===== src/rtl/dmem_arb_pkg.sv =====
// Shared types and default sizing for the data-memory port arbiter.
package dmem_arb_pkg;

    localparam int DEF_AW           = 8;
    localparam int DEF_DW           = 8;
    localparam int DEF_STARVE_LIMIT = 4;

    // IDLE: core owns the port, GNT: host owns the port, ACK: core owns, host acked
    typedef enum logic [1:0] {
        ST_IDLE = 2'd0,
        ST_GNT  = 2'd1,
        ST_ACK  = 2'd2
    } arb_state_e;

endpackage


===== src/rtl/arb_starve_ctr.sv =====
// Saturating conflict counter: counts cycles the host lost to the core and
// flags when the host must be allowed to win.
module arb_starve_ctr #(
    parameter int LIMIT = 4
) (
    input  logic clk_i,
    input  logic rst_ni,
    input  logic inc_i,
    input  logic clr_i,
    output logic at_limit_o
);

    localparam int             CW    = $clog2(LIMIT + 1);
    localparam logic [CW-1:0]  LIM_C = CW'(LIMIT);

    logic [CW-1:0] cnt_q;

    assign at_limit_o = (cnt_q == LIM_C);

    // Clear has priority over increment; increment stops at the limit.
    always_ff @(posedge clk_i or negedge rst_ni) begin
        if (!rst_ni) begin
            cnt_q <= '0;
        end else if (clr_i) begin
            cnt_q <= '0;
        end else if (inc_i && !at_limit_o) begin
            cnt_q <= cnt_q + CW'(1);
        end
    end

endmodule


===== src/rtl/dmem_arbiter.sv =====
// Data-memory port arbiter between the core load/store path (fixed priority)
// and a host debug/loader port (req/ack, registered read data).
// Optional feature macro: DMEM_ARBITER_HOST_LOCK_EN adds a host_lock input that
// hands the port to the host permanently while asserted.
//
// Host handshake: host_req is raised with host_wen/host_addr/host_wdat and all
// of them are held stable until the single-cycle host_ack pulse; host_rdat is
// valid with that pulse and stays until the next ack.
module dmem_arbiter
    import dmem_arb_pkg::*;
#(
    parameter int AW           = DEF_AW,
    parameter int DW           = DEF_DW,
    parameter int STARVE_LIMIT = DEF_STARVE_LIMIT
) (
    input  logic          Clk,
    input  logic          Reset,
    input  logic          core_req,
    input  logic          core_wen,
    input  logic [AW-1:0] core_addr,
    input  logic [DW-1:0] core_wdat,
    output logic [DW-1:0] core_rdat,
    output logic          core_stall,
    input  logic          host_req,
    input  logic          host_wen,
    input  logic [AW-1:0] host_addr,
    input  logic [DW-1:0] host_wdat,
`ifdef DMEM_ARBITER_HOST_LOCK_EN
    input  logic          host_lock,
`endif
    output logic          host_ack,
    output logic [DW-1:0] host_rdat,
    output logic          mem_wen,
    output logic [AW-1:0] mem_addr,
    output logic [DW-1:0] mem_wdat,
    input  logic [DW-1:0] mem_rdat,
    output arb_state_e    dbg_state_o
);

    arb_state_e    state_q, state_d;
    logic [DW-1:0] host_rdat_q;
    logic          lock;
    logic          at_limit;
    logic          host_owns;
    logic          enter_gnt;
    logic          cnt_inc;
    logic          cnt_clr;

`ifdef DMEM_ARBITER_HOST_LOCK_EN
    assign lock = host_lock;
`else
    assign lock = 1'b0;
`endif

    assign host_owns = (state_q == ST_GNT);

    // Next-state: core wins in IDLE unless idle itself, starved out, or locked out.
    always_comb begin
        state_d = state_q;
        case (state_q)
            ST_IDLE: if (host_req && (!core_req || at_limit || lock)) state_d = ST_GNT;
            ST_GNT:  state_d = ST_ACK;
            ST_ACK:  state_d = (lock && host_req) ? ST_GNT : ST_IDLE;
            default: state_d = ST_IDLE;
        endcase
    end

    assign enter_gnt = (state_d == ST_GNT) && !host_owns;
    assign cnt_inc   = (state_q == ST_IDLE) && host_req && core_req && !enter_gnt;
    assign cnt_clr   = enter_gnt || ((state_q == ST_IDLE) && !host_req) || lock;

    arb_starve_ctr #(
        .LIMIT (STARVE_LIMIT)
    ) u_starve (
        .clk_i      (Clk),
        .rst_ni     (Reset),
        .inc_i      (cnt_inc),
        .clr_i      (cnt_clr),
        .at_limit_o (at_limit)
    );

    // FSM state and the host read-data capture taken at the GNT edge.
    always_ff @(posedge Clk or negedge Reset) begin
        if (!Reset) begin
            state_q     <= ST_IDLE;
            host_rdat_q <= '0;
        end else begin
            state_q <= state_d;
            if (host_owns) begin
                host_rdat_q <= mem_rdat;
            end
        end
    end

    // Port mux: host drives memory only during GNT; a stalled core write is
    // re-presented by the core afterwards, so it lands after the host's.
    always_comb begin
        mem_addr = host_owns ? host_addr : core_addr;
        mem_wdat = host_owns ? host_wdat : core_wdat;
        mem_wen  = host_owns ? host_wen  : (core_req && core_wen && !lock);
    end

    assign core_stall  = core_req && (host_owns || lock);
    assign core_rdat   = mem_rdat;
    assign host_ack    = (state_q == ST_ACK);
    assign host_rdat   = host_rdat_q;
    assign dbg_state_o = state_q;

endmodule


===== config.mk =====
export PLATFORM = asap7
export DESIGN_NAME = dmem_arbiter
export DESIGN_NICKNAME = d
export VERILOG_FILES = /design/src/rtl/dmem_arb_pkg.sv /design/src/rtl/arb_starve_ctr.sv /design/src/rtl/dmem_arbiter.sv
export SDC_FILE = /design/constraint.sdc
export NUM_CORES = 1
export LEC_CHECK = 0
export BUFFER_PORTS_ARGS = -buffer_cell BUFx2_ASAP7_75t_R
export CAP_MARGIN = 25
export CELL_PAD_IN_SITES_DETAIL_PLACEMENT = 1
export CELL_PAD_IN_SITES_GLOBAL_PLACEMENT = 2
export CORE_MARGIN = 1.2
export CORE_UTILIZATION = 24
export CORNER = TC
export DETAILED_ROUTE_END_ITERATION = 8
export MAX_ROUTING_LAYER = M5
export PLACE_DENSITY = 0.95
export SETUP_SLACK_MARGIN = 50.0
export SLEW_MARGIN = 20
export SYNTH_ARGS = -nofsm -noshare
export SYNTH_HDL_FRONTEND = slang
export SYNTH_SLANG_ARGS = --single-unit

===== constraint.sdc =====
# times in ps, capacitances in fF
create_clock -name Clk -period 660 [get_ports Clk]
set_input_delay 198 -clock Clk [delete_from_list [all_inputs] [get_ports Clk]]
set_output_delay 198 -clock Clk [all_outputs]
set_load 1 [all_outputs]

Word level (Yosys, flattened, before mapping)
Cells that the tools add are included.

Register bits after elaboration: 13. Input bits: 46. Output and inout bits: 37. Logic and storage cells: 33.

Add/sub/neg operators: 1. Equal/unequal tests: 4. Muxes and demuxes: 7. Reduce and logical (&&, ||, !) cells: 18.

Operators with widths (count): 8-bit 2-to-1 mux (2); 1-bit logical AND (9); 3-bit 2-to-1 mux (2); 1-bit logical NOT (5); 2-bit by 1-bit == test with 1-bit output, second input constant (2); 2-bit case mux with 2 select lines (1); 3-bit by 1-bit adder with 3-bit output, second input constant (1); 3-bit == test, second input constant (1); 2-bit == test, second input constant (1); 2-bit logical NOT (1); 1-bit logical OR (2); 2-bit 2-to-1 mux (1); 2-bit nonzero test (1); 1-bit 2-to-1 mux (1).

Depth between registers and ports, before layout
Gate-level depths: netlist of the first run.

Depth after elaboration: 12. Mapped depth: 5. Mapped depth without buffers: 4.

Modules after synthesis
From an unflattened synthesis of the first run, not the netlist that was laid out.

Cell total of the unflattened synthesis: 115. Area total of the unflattened synthesis: 13.895 um^2.

By module, submodules not included: dmem_arbiter (times used 1, cells an instance 96, area each 11.504 um^2, sequential area each 3.791 um^2); arb_starve_ctr (times used 1, cells an instance 19, area each 2.391 um^2, sequential area each 1.137 um^2).

Worst setup path before layout of the first run
No wires, ideal clock.

Path kind: in2out. From: input core_wen. To: output mem_wen. Data arrival time: 257.2 ps. Slack: 204.8 ps. Stages on the path: 2. Cell sequence: OA211x2 -> AO21x2.

Longest elaborated chain between the ends: 2.

RTL lines: from (decl) (RTL line dmem_arbiter.sv:19) `input logic core_wen,`; 1-bit logical AND (RTL line dmem_arbiter.sv:100) `mem_wen = host_owns ? host_wen : (core_req && core_wen && !lock);`; 1-bit 2-to-1 mux (RTL line dmem_arbiter.sv:100); to (decl) (RTL line dmem_arbiter.sv:33) `output logic mem_wen,`.

Every way passes these cells.

Worst setup path in the final report of the first run
From: register state_q[0], in the netlist dbg_state_o[0]. To: output mem_wen.

Longest elaborated chain between the ends: 2.

RTL lines: from (decl) (RTL line dmem_arbiter.sv:40) `arb_state_e state_q, state_d;`; from (signal assigned) (RTL line dmem_arbiter.sv:88) `state_q <= state_d;`; 2-bit by 1-bit == test with 1-bit output (RTL line dmem_arbiter.sv:55) `assign host_owns = (state_q == ST_GNT);`; named net host_owns (RTL line dmem_arbiter.sv:44) `logic host_owns;`; 1-bit 2-to-1 mux (RTL line dmem_arbiter.sv:100).

The timed path passes the listed nets, and every way through them passes these cells.

==> parameters.txt, run 1 <==
Parameter                              Value

Place
  Sum of net half-perimeters after detailed placement ... 365 um
  Port-buffer cells ... 82
  GPL Wtd Cong ... approximately 0.53

GRT
  Via count of the first global-routing pass ... ~1400
  Global-route total usage across every layer ... 6.63%
  Largest net degree at the start of global routing ... 26
  GRT overflow ... 0
  First-pass GRT wire length ... 662 um

Synthesis
  Total of flip-flops plus latches after synthesis ... 13
  Number of warnings issued by yosys ... 1
  Async SR Flop Fraction ... 100%
  Commonest register cell after synthesis ... DFFASRHQNx1_ASAP7_75t_R
  Post-Syn Instances ... roughly 120
  Avg Cell Area, Syn ... around 0.12 um2
  Netlist area before placement ... around 14 um2
  Part of the Yosys area used for sequential elements ... 34.9%
  Number of unique standard cell types used by synthesis ... 22

Detailed routing
  Total length of routed M3 wires ... 181 um
  Detailed-routed wire length on M4 ... 40 um
  ANT nets after route ... 0
  Iteration-0 DRC Markers ... 16
  Total routed wire length on the M2 layer ... 153 um
  Final routed wire length divided by cell count ... 1.71 um
  # DRC ... 0
  Total vias in the final route ... 1364
  Via density ... 5.41
  Total wire length after detailed routing ... 432 um
  Total iterations of the first detailed-routing run ... 3

Timing
  Worst Max-Slew Pin Slew ... 107 ps
  Max-slew headroom at the worst pin ... between 60% and 70%
  Highest attainable clock frequency ... 1870 MHz
  Final Hold Viols ... 0
  Total negative slack for setup checks ... 0 ps
  Max Clock Skew ... 2.70 ps
  Period minus WS final ... 534 ps
  Unrepaired setup endpoints after global routing ... no
  # setup viols final ... 0
  Post-route clock period utilization ... 80.9%
  Number of max-slew violations in the final report ... 0

Clock tree
  Clock transition time at the flip-flop clock pins of the worst setup and hold paths ... between 20 and 25 ps
  Post-cts repair resize count ... 0
  TritonCTS clock tree ... built
  H-tree level count ... 1
  Clock net sink count ... 13
  Max Root-Sink Buffers ... 2
  Post CTS Setup Buffer Count ... 0
  Cell chosen for the clock root ... BUFx2_ASAP7_75t_R
  Inserted Clock Buffers ... 3
  Worst-skew pair later-pin latency ... between 40 and 50 ps
  Hold-fix buffers at CTS ... 0

Final layout
  Final standard cell utilization of the core ... 37.7%
  ANT cells ... 0
  P&R area growth vs syn ... 48.4%
  Net count of the finished layout ... approximately 250
  Fraction of layout instances using a drive strength above 1 ... 55.6%
  Layout fillers ... roughly 400

Setup path
  Setup slack on the worst flop-to-flop path ... 380 ps
  FF-to-FF End ... host_rdat[1]
  Data arrival time of the worst path ... ~340 ps
  Worst setup endpoint ... mem_wen
  Worst setup path category ... register to primary output
  FF-to-FF path depth ... 4
  Critical R2R Launch ... dbg_state_o[0]
  Worst Setup Start Kind ... register
  Data required time of the worst path ... 462 ps
  Launch point of the critical path ... dbg_state_o[0]
  CP endpoint kind ... primary output
  Worst-path maximum fanout ... 25

Min path
  Hold path startpoint ... host_rdat[0]
  Class of the worst hold path ... register to register

Floorplanning
  Starting density of the core ... 25.4%
  Chip height ... 10.1 um
  Number of placement rows ... 27
  Floorplan die area ... a little over 100 um2
  Core outline area ... between 50 and 60 um2
  Die X-Extent ... roughly 10 um
  Number of placed I/O pins ... 83

Power and ir drop
  PwrDens ... between 3000 and 4000 nW/um2
  Worst IR Drop VDD ... around 0.65 mV
  Leakage component of the power ... 15.3 nW

Job
  Reported max-cap violation count ... 0

Outcome
  Run status ... complete, no violations
synthesized netlist by cell type (2+ instances only):
library cell | instances | share of area [%]
AND2x2_ASAP7_75t_R | 2 | 1.2
AND3x1_ASAP7_75t_R | 25 | 15
AND4x1_ASAP7_75t_R | 3 | 2.2
AO21x1_ASAP7_75t_R | 14 | 8.7
AO21x2_ASAP7_75t_R | 12 | 8.7
BUFx2_ASAP7_75t_R | 8 | 4.1
BUFx3_ASAP7_75t_R | 2 | 1.2
BUFx6f_ASAP7_75t_R | 6 | 6.2
DFFASRHQNx1_ASAP7_75t_R | 13 | 35
INVx1_ASAP7_75t_R | 12 | 3.7
INVx2_ASAP7_75t_R | 2 | 0.83
OA211x2_ASAP7_75t_R | 2 | 1.7
OA21x2_ASAP7_75t_R | 2 | 1.4
OR3x1_ASAP7_75t_R | 4 | 2.5
registers in the layout, indices dropped and copies added (netlist names):
signal	count
u_starve.cnt_q	3
host_rdat	8
dbg_state_o	2
cell type report:
cell class | instances | area [um2] | share of cell area, %
repair buffers | 83 | 6.07 | 29.0
inverters | 15 | 0.758 | 3.62
clock buffers | 4 | 0.292 | 1.39
flip-flops and latches | 13 | 4.93 | 23.5
tie cells | 13 | 0.569 | 2.72
well taps | 54 | 1.57 | 7.52
multi-input cells | 70 | 6.75 | 32.2
placed cells by master (no fill, tap or decap), types with 3 or more instances in the layout:
cell / count
DFFASRHQNx1_ASAP7_75t_R: 13
TIEHIx1_ASAP7_75t_R: 13
AO21x2_ASAP7_75t_R: 12
AND3x1_ASAP7_75t_R: 25
AO21x1_ASAP7_75t_R: 14
BUFx2_ASAP7_75t_R: 86
AND4x1_ASAP7_75t_R: 3
INVx1_ASAP7_75t_R: 12
OR3x1_ASAP7_75t_R: 4
worst min path at each step:
stage | endpoint | slack (ps) | depth (start not counted)
floorplan | host_rdat[0] | 72 | 2
global placement | host_rdat[4] | 70 | 2
detailed placement | host_rdat[4] | 70 | 2
CTS | host_rdat[4] | 70 | 2
global route | host_rdat[4] | 72 | 2
finish | host_rdat[0] | 69 | 2
logic make-up after synthesis:
group | Yosys count | synth area share, %
AO/OA/AOI/OAI | 33 | 24.2
buffers and inverters | 31 | 16.9
flip-flops | 13 | 34.9
other | 1 | 0.310
AND/OR/NAND/NOR | 37 | 23.7
through the flow:
| stage | instances | area [um2] | hold slack (ps) | total power [mW] | setup WS, ps |
|---|---|---|---|---|---|
| final | 252 | 20.9 | 69.2 | 0.0689 | 126 |
| after global routing | 252 | 20.9 | 72.0 | 0.0720 | 108 |
| after CTS | 252 | 20.9 | 69.7 | 0.0697 | 136 |
| after detailed placement | 248 | 20.6 | 70.2 | 0.0564 | 162 |
| after global placement | 248 | 20.6 | 70.0 | 0.0561 | 163 |
| after floorplan | 127 | 14.6 | 71.7 | 0.0438 | 205 |
worst max-delay path, stage by stage, from the launching register on:
cell	delay (ps)
DFFASRHQNx1_ASAP7_75t_R	104
INVx6_ASAP7_75t_R	33
NAND2x2_ASAP7_75t_R	63
INVx2_ASAP7_75t_R	26
AO21x2_ASAP7_75t_R	29
BUFx2_ASAP7_75t_R	19
layer usage:
layer | up-vias | global-route usage, % | part of all wire, %
M7 | - | - | 0
M6 | 0 | - | 0
M5 | 0 | 3.98 | 13
M4 | 50 | 2.26 | 9.3
M3 | 99 | 9.10 | 42
M2 | 678 | 9.96 | 35
M1 | 537 | - | -
report_power, final:
| group | internal, mW | switching, mW | total [mW] | leakage (nW) |
|---|---|---|---|---|
| Combinational | 0.0169 | 0.0134 | 0.0303 | 12.9 |
| Sequential | 0.0227 | 0.00231 | 0.0250 | 2.14 |
| Clock | 0.00615 | 0.00744 | 0.0136 | 0.273 |
| Total | 0.0457 | 0.0231 | 0.0689 | 15.3 |
(Power assumes the default switching activity.)
==> run 2: changes to the inputs <==
--- a/config.mk
+++ b/config.mk
@@ -10,11 +10,11 @@
 export CELL_PAD_IN_SITES_DETAIL_PLACEMENT = 1
 export CELL_PAD_IN_SITES_GLOBAL_PLACEMENT = 2
 export CORE_MARGIN = 1.2
-export CORE_UTILIZATION = 24
+export CORE_UTILIZATION = 20
 export CORNER = TC
 export DETAILED_ROUTE_END_ITERATION = 8
 export MAX_ROUTING_LAYER = M5
-export PLACE_DENSITY = 0.95
+export PLACE_DENSITY = 0.87
 export SETUP_SLACK_MARGIN = 50.0
 export SLEW_MARGIN = 20
 export SYNTH_ARGS = -nofsm -noshare
==> constraint.sdc (replaced) <==
# times in ps, capacitances in fF
create_clock -name Clk -period 485 [get_ports Clk]
set_input_delay 145.5 -clock Clk [delete_from_list [all_inputs] [get_ports Clk]]
set_output_delay 145.5 -clock Clk [all_outputs]
set_load 1 [all_outputs]
==> run 2 against run 1 <==
Effect of this change: core utilization fell by 6.1 points; clock power rose by 38%; non-clock buffer count increased by 1; sequential share of layout area is 0.39 points lower; via count up 0.37%; hold slack improved by 0.74 ps; critical endpoint is now mem_addr[7].
==> parameters.txt, run 2 (synthesis results as in run 1) <==
Parameter                              Value

Clock tree
  Worst-skew pair later-pin latency ... 42 ps (about the same)
  H-tree level count ... 1 (unchanged)
  Max Root-Sink Buffers ... 2 (unchanged)
  TritonCTS clock tree ... built
  Clock net sink count ... 13 (unchanged)
  Cell chosen for the clock root ... BUFx2_ASAP7_75t_R
  Inserted Clock Buffers ... 3 (unchanged)
  Clock transition time at the flip-flop clock pins of the worst setup and hold paths ... 25 ps (about the same)
  Hold-fix buffers at CTS ... 0 (unchanged)

Floorplanning
  Starting density of the core ... 21.0% (-4.5 points)
  Number of placed I/O pins ... 83 (unchanged)
  Number of placement rows ... 30 (+11%)
  Core outline area ... 67.4 um2 (+21%)
  Floorplan die area ... 117 um2 (+15%)
  Chip height ... 10.8 um (+7.3%)
  Die X-Extent ... 10.8 um (+7.3%)

GRT
  First-pass GRT wire length ... 651 um (-1.7%)
  Largest net degree at the start of global routing ... 26 (unchanged)
  GRT overflow ... 0 (unchanged)
  Via count of the first global-routing pass ... 1310 (-6.4%)
  Global-route total usage across every layer ... 5.85% (-0.78 points)

Min path
  Class of the worst hold path ... register to register
  Hold path startpoint ... host_rdat[7]
  Worst-case hold path end point ... host_rdat[7]
  Worst hold path cell count ... 2 (unchanged)

Power and ir drop
  PwrDens ... 4440 nW/um2 (+35%)
  Worst IR Drop VDD ... 0.758 mV (+17%)
  Leakage component of the power ... 15.6 nW (+1.5%)

Timing
  # setup viols final ... 0 (unchanged)
  Period minus WS final ... around 420 ps
  Worst Max-Slew Pin Slew ... 111 ps (+3.90 ps)
  Post-route clock period utilization ... 86.2%
  Highest attainable clock frequency ... roughly 2400 MHz
  Unrepaired setup endpoints after global routing ... no
  Final Hold Viols ... 0 (unchanged)
  Number of max-slew violations in the final report ... 0 (unchanged)
  Max-slew headroom at the worst pin ... 65.2% (-1.2 points)
  Max Clock Skew ... 2.52 ps (-0.172 ps)
  Total negative slack for setup checks ... 0 ps (unchanged)

Detailed routing
  Total vias in the final route ... 1369 (+0.37%)
  Detailed-routed wire length on M4 ... 60 um (+50%)
  ANT nets after route ... 0 (unchanged)
  Highest metal used ... M5
  Final routed wire length divided by cell count ... 1.76 um (+2.8%)
  Iteration-0 DRC Markers ... 21 (+5)
  # DRC ... 0 (unchanged)
  Total wire length after detailed routing ... 458 um (+6.0%)
  Total length of routed M3 wires ... 158 um (-13%)
  Total routed wire length on the M2 layer ... 207 um (+35%)
  Total iterations of the first detailed-routing run ... 2 (-1)
  Via density ... 5.27 (-2.7%)

Final layout
  Area of the multi-input gates ... 6.84 um2 (+1.3%)
  Most frequent standard cell in the layout excluding fill and tap cells ... BUFx2_ASAP7_75t_R
  Fraction of layout instances using a drive strength above 1 ... 55.5% (about the same)
  Layout fillers ... 444 (+12%)
  Commonest cells after routing, fill and taps aside ... BUFx2_ASAP7_75t_R, AND3x1_ASAP7_75t_R, AO21x1_ASAP7_75t_R
  FF+latch area ... 4.93 um2 (unchanged)
  Post-route standard cell area excluding fillers ... 21.3 um2 (+1.7%)
  P&R area growth vs syn ... 50.8%
  Net count of the finished layout ... 247 (+0.82%)
  ANT cells ... 0 (unchanged)
  Max reg flops ... 8 (unchanged)

Setup path
  Data required time of the worst path ... 340 ps (-122 ps)
  Worst setup path category ... register to primary output
  FF-to-FF path depth ... 3 (-1)
  FF-to-FF End ... host_rdat[5]
  Worst-path maximum fanout ... 20 (-20%)
  Setup slack on the worst flop-to-flop path ... 254 ps (-126 ps)
  Data arrival time of the worst path ... 272 ps (-63 ps)
  Worst Setup Start Kind ... register
  CP endpoint kind ... primary output
  Critical R2R Launch ... dbg_state_o[1]

Place
  GPL Wtd Cong ... 0.523 (-1.3%)
  Sum of net half-perimeters after detailed placement ... 367 um (+0.49%)
  Port-buffer cells ... 82 (unchanged)
  Instance area at placement ... 20.8 um2 (+0.85%)

Job
  Reported max-cap violation count ... 0 (unchanged)

Outcome
  Run status ... complete, no violations
-- run 2: changes by cell type in the layout (fill, tap and decap cells not counted), sizes merged --
cell / previous run / this run
NAND2: 2 / 3
BUF: 87 / 88
-- run 2: worst max-delay path by stage --
stage | startpoint | to | slack (ps) | depth (start not counted)
floorplan | core_wen | mem_wen | 135 | 2
global placement | dbg_state_o[0] | mem_wen | 80 | 5
detailed placement | dbg_state_o[0] | mem_wen | 74 | 5
CTS | dbg_state_o[1] | mem_wen | 51 | 4
global route | dbg_state_o[1] | mem_addr[2] | 51 | 3
finish | dbg_state_o[1] | mem_addr[7] | 67 | 4
-- run 2: per-layer routing --
layer	GRT usage, %	vias up
M2	11.2	705
M5	2.32	0
M6	-	0
M4	2.16	28
M1	-	542
M7	-	-
M3	6.72	94
-- run 2: power breakdown --
part	leakage (nW)	switching, mW	total (mW)	internal [mW]
Combinational	13.2	0.0188	0.0420	0.0232
Clock	0.273	0.0105	0.0188	0.00838
Sequential	2.14	0.00279	0.0337	0.0309
-- run 2: repair_timing --
item | in CTS | in global routing
gates cloned | 0 | 1
resized for setup | 0 | 0
hold endpoints to repair | 0 | 0
setup endpoints to repair | 17 | 1
pin swaps | 0 | 1
setup buffers | 1 | 0
-- run 2: area by class of cell --
| cell class | count | area share (%) |
|---|---|---|
| sequential | 13 | 23.2 |
| tie | 13 | 2.67 |
| inverter | 15 | 3.56 |
| multi-input combinational | 71 | 32.1 |
| timing repair buffer | 84 | 28.9 |
| clock buffer | 4 | 1.37 |
| tap | 60 | 8.22 |
-- run 2: stage by stage --
stage               cells  total power, mW  utilization, %  setup WS (ps)  hold slack, ps
finish                260           0.0945            31.6           67.1            69.9
global route          260           0.0994            31.6           51.5            72.3
CTS                   259           0.0958            31.5           51.0            70.6
detailed placement    254           0.0767            30.9           74.4            71.1
global placement      254           0.0765            30.9           79.8            69.7
floorplan             127           0.0596               -            135            71.7
-- run 2: worst max-delay path, stage by stage, from the launching register on --
cell,delay [ps]
DFFASRHQNx1_ASAP7_75t_R,107
BUFx3_ASAP7_75t_R,53
AND3x1_ASAP7_75t_R,31
AO21x1_ASAP7_75t_R,16
BUFx2_ASAP7_75t_R,19
==> run 3: changes to the inputs <==
--- a/config.mk
+++ b/config.mk
@@ -5,16 +5,15 @@
 export SDC_FILE = /design/constraint.sdc
 export NUM_CORES = 1
 export LEC_CHECK = 0
+export ABC_AREA = 1
 export BUFFER_PORTS_ARGS = -buffer_cell BUFx2_ASAP7_75t_R
 export CAP_MARGIN = 25
-export CELL_PAD_IN_SITES_DETAIL_PLACEMENT = 1
-export CELL_PAD_IN_SITES_GLOBAL_PLACEMENT = 2
 export CORE_MARGIN = 1.2
-export CORE_UTILIZATION = 20
+export CORE_UTILIZATION = 37
 export CORNER = TC
 export DETAILED_ROUTE_END_ITERATION = 8
 export MAX_ROUTING_LAYER = M5
-export PLACE_DENSITY = 0.87
+export PLACE_DENSITY = 0.88
 export SETUP_SLACK_MARGIN = 50.0
 export SLEW_MARGIN = 20
 export SYNTH_ARGS = -nofsm -noshare
==> run 3 against run 2 <==
Effect of this change: register-to-register slack got worse by 10 ps; sequential cell count unchanged; routed wire length decreased by 20%; count of clock-buffer cells in the layout unchanged; total power increased by 41%; cell count decreased by 7.3%; first-iteration DRC count increased by 29%; global-route usage increased by 2.2 points; synthesized cell count decreased by 0.87%.
==> parameters.txt, run 3 <==
Parameter                              Value

Clock tree
  Inserted Clock Buffers ... 3 (unchanged)
  Clock transition time at the flip-flop clock pins of the worst setup and hold paths ... 22 ps (-3 ps)
  Clock net sink count ... 13 (unchanged)
  H-tree level count ... 1 (unchanged)
  Hold-fix buffers at CTS ... 0 (unchanged)
  Max Root-Sink Buffers ... 2 (unchanged)
  Worst-skew pair later-pin latency ... 40 ps (-2 ps)
  TritonCTS clock tree ... built
  Post-cts repair resize count ... 0 (unchanged)
  Cell chosen for the clock root ... BUFx2_ASAP7_75t_R
  Post CTS Setup Buffer Count ... 0 (-1)

Synthesis
  Leading cell types by total area after synthesis ... DFFASRHQNx1_ASAP7_75t_R, AND3x1_ASAP7_75t_R, AO21x1_ASAP7_75t_R, NOR2x1_ASAP7_75t_R, AO21x2_ASAP7_75t_R
  Part of the Yosys area used for sequential elements ... 36.1% (+1.2 points)
  Netlist area before placement ... 13.7 um2 (-3.2%)
  Number of unique standard cell types used by synthesis ... 19 (-14%)
  Number of warnings issued by yosys ... 1 (unchanged)
  Async SR Flop Fraction ... 100% (unchanged)
  Avg Cell Area, Syn ... 0.120 um2 (-2.4%)
  Post-Syn Instances ... 114 (-0.87%)
  Most frequent cell after synthesis ... AND3x1_ASAP7_75t_R
  Cell type contributing the most total cell area after synthesis ... DFFASRHQNx1_ASAP7_75t_R
  Total of flip-flops plus latches after synthesis ... 13 (unchanged)
  List of most frequent post-synthesis cells ... AND3x1_ASAP7_75t_R, AO21x1_ASAP7_75t_R, INVx1_ASAP7_75t_R, NOR2x1_ASAP7_75t_R, DFFASRHQNx1_ASAP7_75t_R
  Commonest register cell after synthesis ... DFFASRHQNx1_ASAP7_75t_R
  Top cell type's share of synthesized area ... 36.1% (+1.2 points)

Timing
  Total negative slack for setup checks ... 0 ps (unchanged)
  Highest attainable clock frequency ... 2470 MHz (+3.4%)
  Final Hold Viols ... 0 (unchanged)
  Final setup margin ... 80.9 ps (+13.8 ps)
  Worst hold slack ... 67.1 ps (-2.83 ps)
  Unrepaired setup endpoints after global routing ... no
  Max Clock Skew ... 2.62 ps (+0.0916 ps)
  # setup viols final ... 0 (unchanged)
  Worst Max-Slew Pin Slew ... 92.6 ps (-18.7 ps)
  Max-slew headroom at the worst pin ... 71.1% (+5.9 points)
  Post-route clock period utilization ... 83.3% (-2.8 points)
  Period minus WS final ... 404 ps (-13.8 ps)
  Number of max-slew violations in the final report ... 0 (unchanged)

Floorplanning
  Chip height ... 8.48 um (-22%)
  Number of placed I/O pins ... 83 (unchanged)
  Core outline area ... 34.0 um2 (-50%)
  Die X-Extent ... 8.48 um (-22%)
  Starting density of the core ... 40.2% (+19 points)
  Floorplan die area ... 71.8 um2 (-38%)
  Number of placement rows ... 21 (-30%)

Detailed routing
  # DRC ... 0 (unchanged)
  Total wire length after detailed routing ... 366 um (-20%)
  Final routed wire length divided by cell count ... 1.52 um (-14%)
  Detailed-routed wire length on M4 ... 83 um (+38%)
  Via density ... 5.21 (-1.1%)
  Total length of routed M3 wires ... 130 um (-18%)
  Total vias in the final route ... 1255 (-8.3%)
  Total iterations of the first detailed-routing run ... 4 (+2)
  ANT nets after route ... 0 (unchanged)
  Iteration-0 DRC Markers ... 27 (+29%)
  Total routed wire length on the M2 layer ... 144 um (-30%)

Setup path
  Worst setup path category ... register to primary output
  Setup slack on the worst flop-to-flop path ... 244 ps (-10 ps)
  Data required time of the worst path ... 340 ps (about the same)
  Critical R2R Launch ... dbg_state_o[1]
  FF-to-FF path depth ... 5 (+2)
  FF-to-FF End ... u_starve.cnt_q[1]
  Worst-path maximum fanout ... 18 (-10%)
  Critical path cell sequence ... NOR2x2 -> INVx5 -> AO21x2 -> BUFx2
  CP endpoint kind ... primary output
  Slowest cell delay on critical path ... 82 ps (-25 ps)
  Data arrival time of the worst path ... 259 ps (-14 ps)
  Worst Setup Start Kind ... register
  Crit-path slowest cell ... DFFASRHQNx1_ASAP7_75t_R

Final layout
  Final non-filler cell total ... 241 (-7.3%)
  P&R area growth vs syn ... 50.1%
  Net count of the finished layout ... 246 (-0.40%)
  Post-route standard cell area excluding fillers ... 20.5 um2 (-3.7%)
  Most frequent standard cell in the layout excluding fill and tap cells ... BUFx2_ASAP7_75t_R
  ANT cells ... 0 (unchanged)
  Max reg flops ... 8 (unchanged)
  Commonest cells after routing, fill and taps aside ... BUFx2_ASAP7_75t_R, AND3x1_ASAP7_75t_R, AO21x1_ASAP7_75t_R, NOR2x1_ASAP7_75t_R
  Fraction of layout instances using a drive strength above 1 ... 52.8% (-2.7 points)

GRT
  Via count of the first global-routing pass ... 1221 (-6.8%)
  GRT overflow ... 0 (unchanged)
  Largest net degree at the start of global routing ... 22 (-15%)
  First-pass GRT wire length ... 563 um (-14%)
  Global-route total usage across every layer ... 8.03% (+2.2 points)

Min path
  Worst-case hold path end point ... u_starve.cnt_q[0]
  Hold path startpoint ... u_starve.cnt_q[0]
  Class of the worst hold path ... register to register
  Worst hold path cell count ... 1 (-1)

Power and ir drop
  Worst IR Drop VDD ... 1.52 mV (+100%)
  PwrDens ... 6500 nW/um2 (+46%)
  Leakage component of the power ... 14.6 nW (-6.1%)

Place
  Number of placed instances with taps included ... 237 (-6.7%)
  GPL Wtd Cong ... 0.617 (+18%)
  Post-placement worst setup slack ... 110 ps (+35.8 ps)
  Instance area at placement ... 20.2 um2 (-3.0%)
  Port-buffer cells ... 82 (unchanged)
  Sum of net half-perimeters after detailed placement ... 319 um (-13%)

Job
  Reported max-cap violation count ... 0 (unchanged)

Outcome
  Run status ... complete, no violations
run 3: cell types whose count changed after synthesis, sizes merged, moves of 3 or more:
cell  change
OR3       -4
AND4      -3
NOR2     +14
AND3      -6
run 3: report_power, final:
part           internal [mW]  total (mW)  switching, mW
Clock                0.00836      0.0176        0.00927
Combinational         0.0369      0.0667         0.0297
Sequential            0.0401      0.0490        0.00884
run 3: final cells by class:
class	instances	area, um2
tie cells	13	0.569
well taps	42	1.22
multi-input cells	70	6.60
repair buffers	83	6.07
clock buffers	4	0.292
flip-flops and latches	13	4.93
inverters	16	0.816
fillers	206	13.5
run 3: through the flow:
| step | utilization [%] | power [mW] |
|---|---|---|
| 2_1_floorplan | - | 0.0949 |
| 3_3_place_gp | 59.4 | 0.116 |
| 3_5_place_dp | 59.4 | 0.117 |
| 4_1_cts | 60.3 | 0.135 |
| 5_1_grt | 60.3 | 0.140 |
| 6_report | 60.3 | 0.133 |
run 3: how the worst max path moves through the flow:
stage,start,endpoint,slack (ps),cells after the start
6_report,dbg_state_o[0],mem_wen,81,4
5_1_grt,dbg_state_o[0],mem_wen,67,4
4_1_cts,dbg_state_o[0],mem_wdat[4],62,4
3_5_place_dp,dbg_state_o[0],mem_wdat[4],110,4
3_3_place_gp,dbg_state_o[0],mem_wdat[4],113,4
2_1_floorplan,core_req,mem_wen,154,2
run 3: metal layers:
layer	GRT usage (%)	up-vias	share of wire, %
M7	-	-	0
M2	15.1	613	39
M1	-	516	-
M4	3.96	11	23
M3	10.2	115	36
M6	-	0	0
M5	1.17	0	1.9
run 3: kinds of logic (layout without fill, tap and decap cells):
family	count (synthesis)	count (layout)	share of synthesized area, %
compound gates	29	29	20.6
xor+xnor	1	1	1.17
buf+inv	30	103	15.3
flops	13	13	36.1
other cells	1	13	0.320
simple gates	40	40	26.6
run 3: critical path: cells and delay by family (launching register included):
kind | cells | cell delay (ps)
buffers and inverters | 2 | 49
and+or+nand+nor | 1 | 52
AOI/OAI and AO/OA | 1 | 32
DFF | 1 | 82
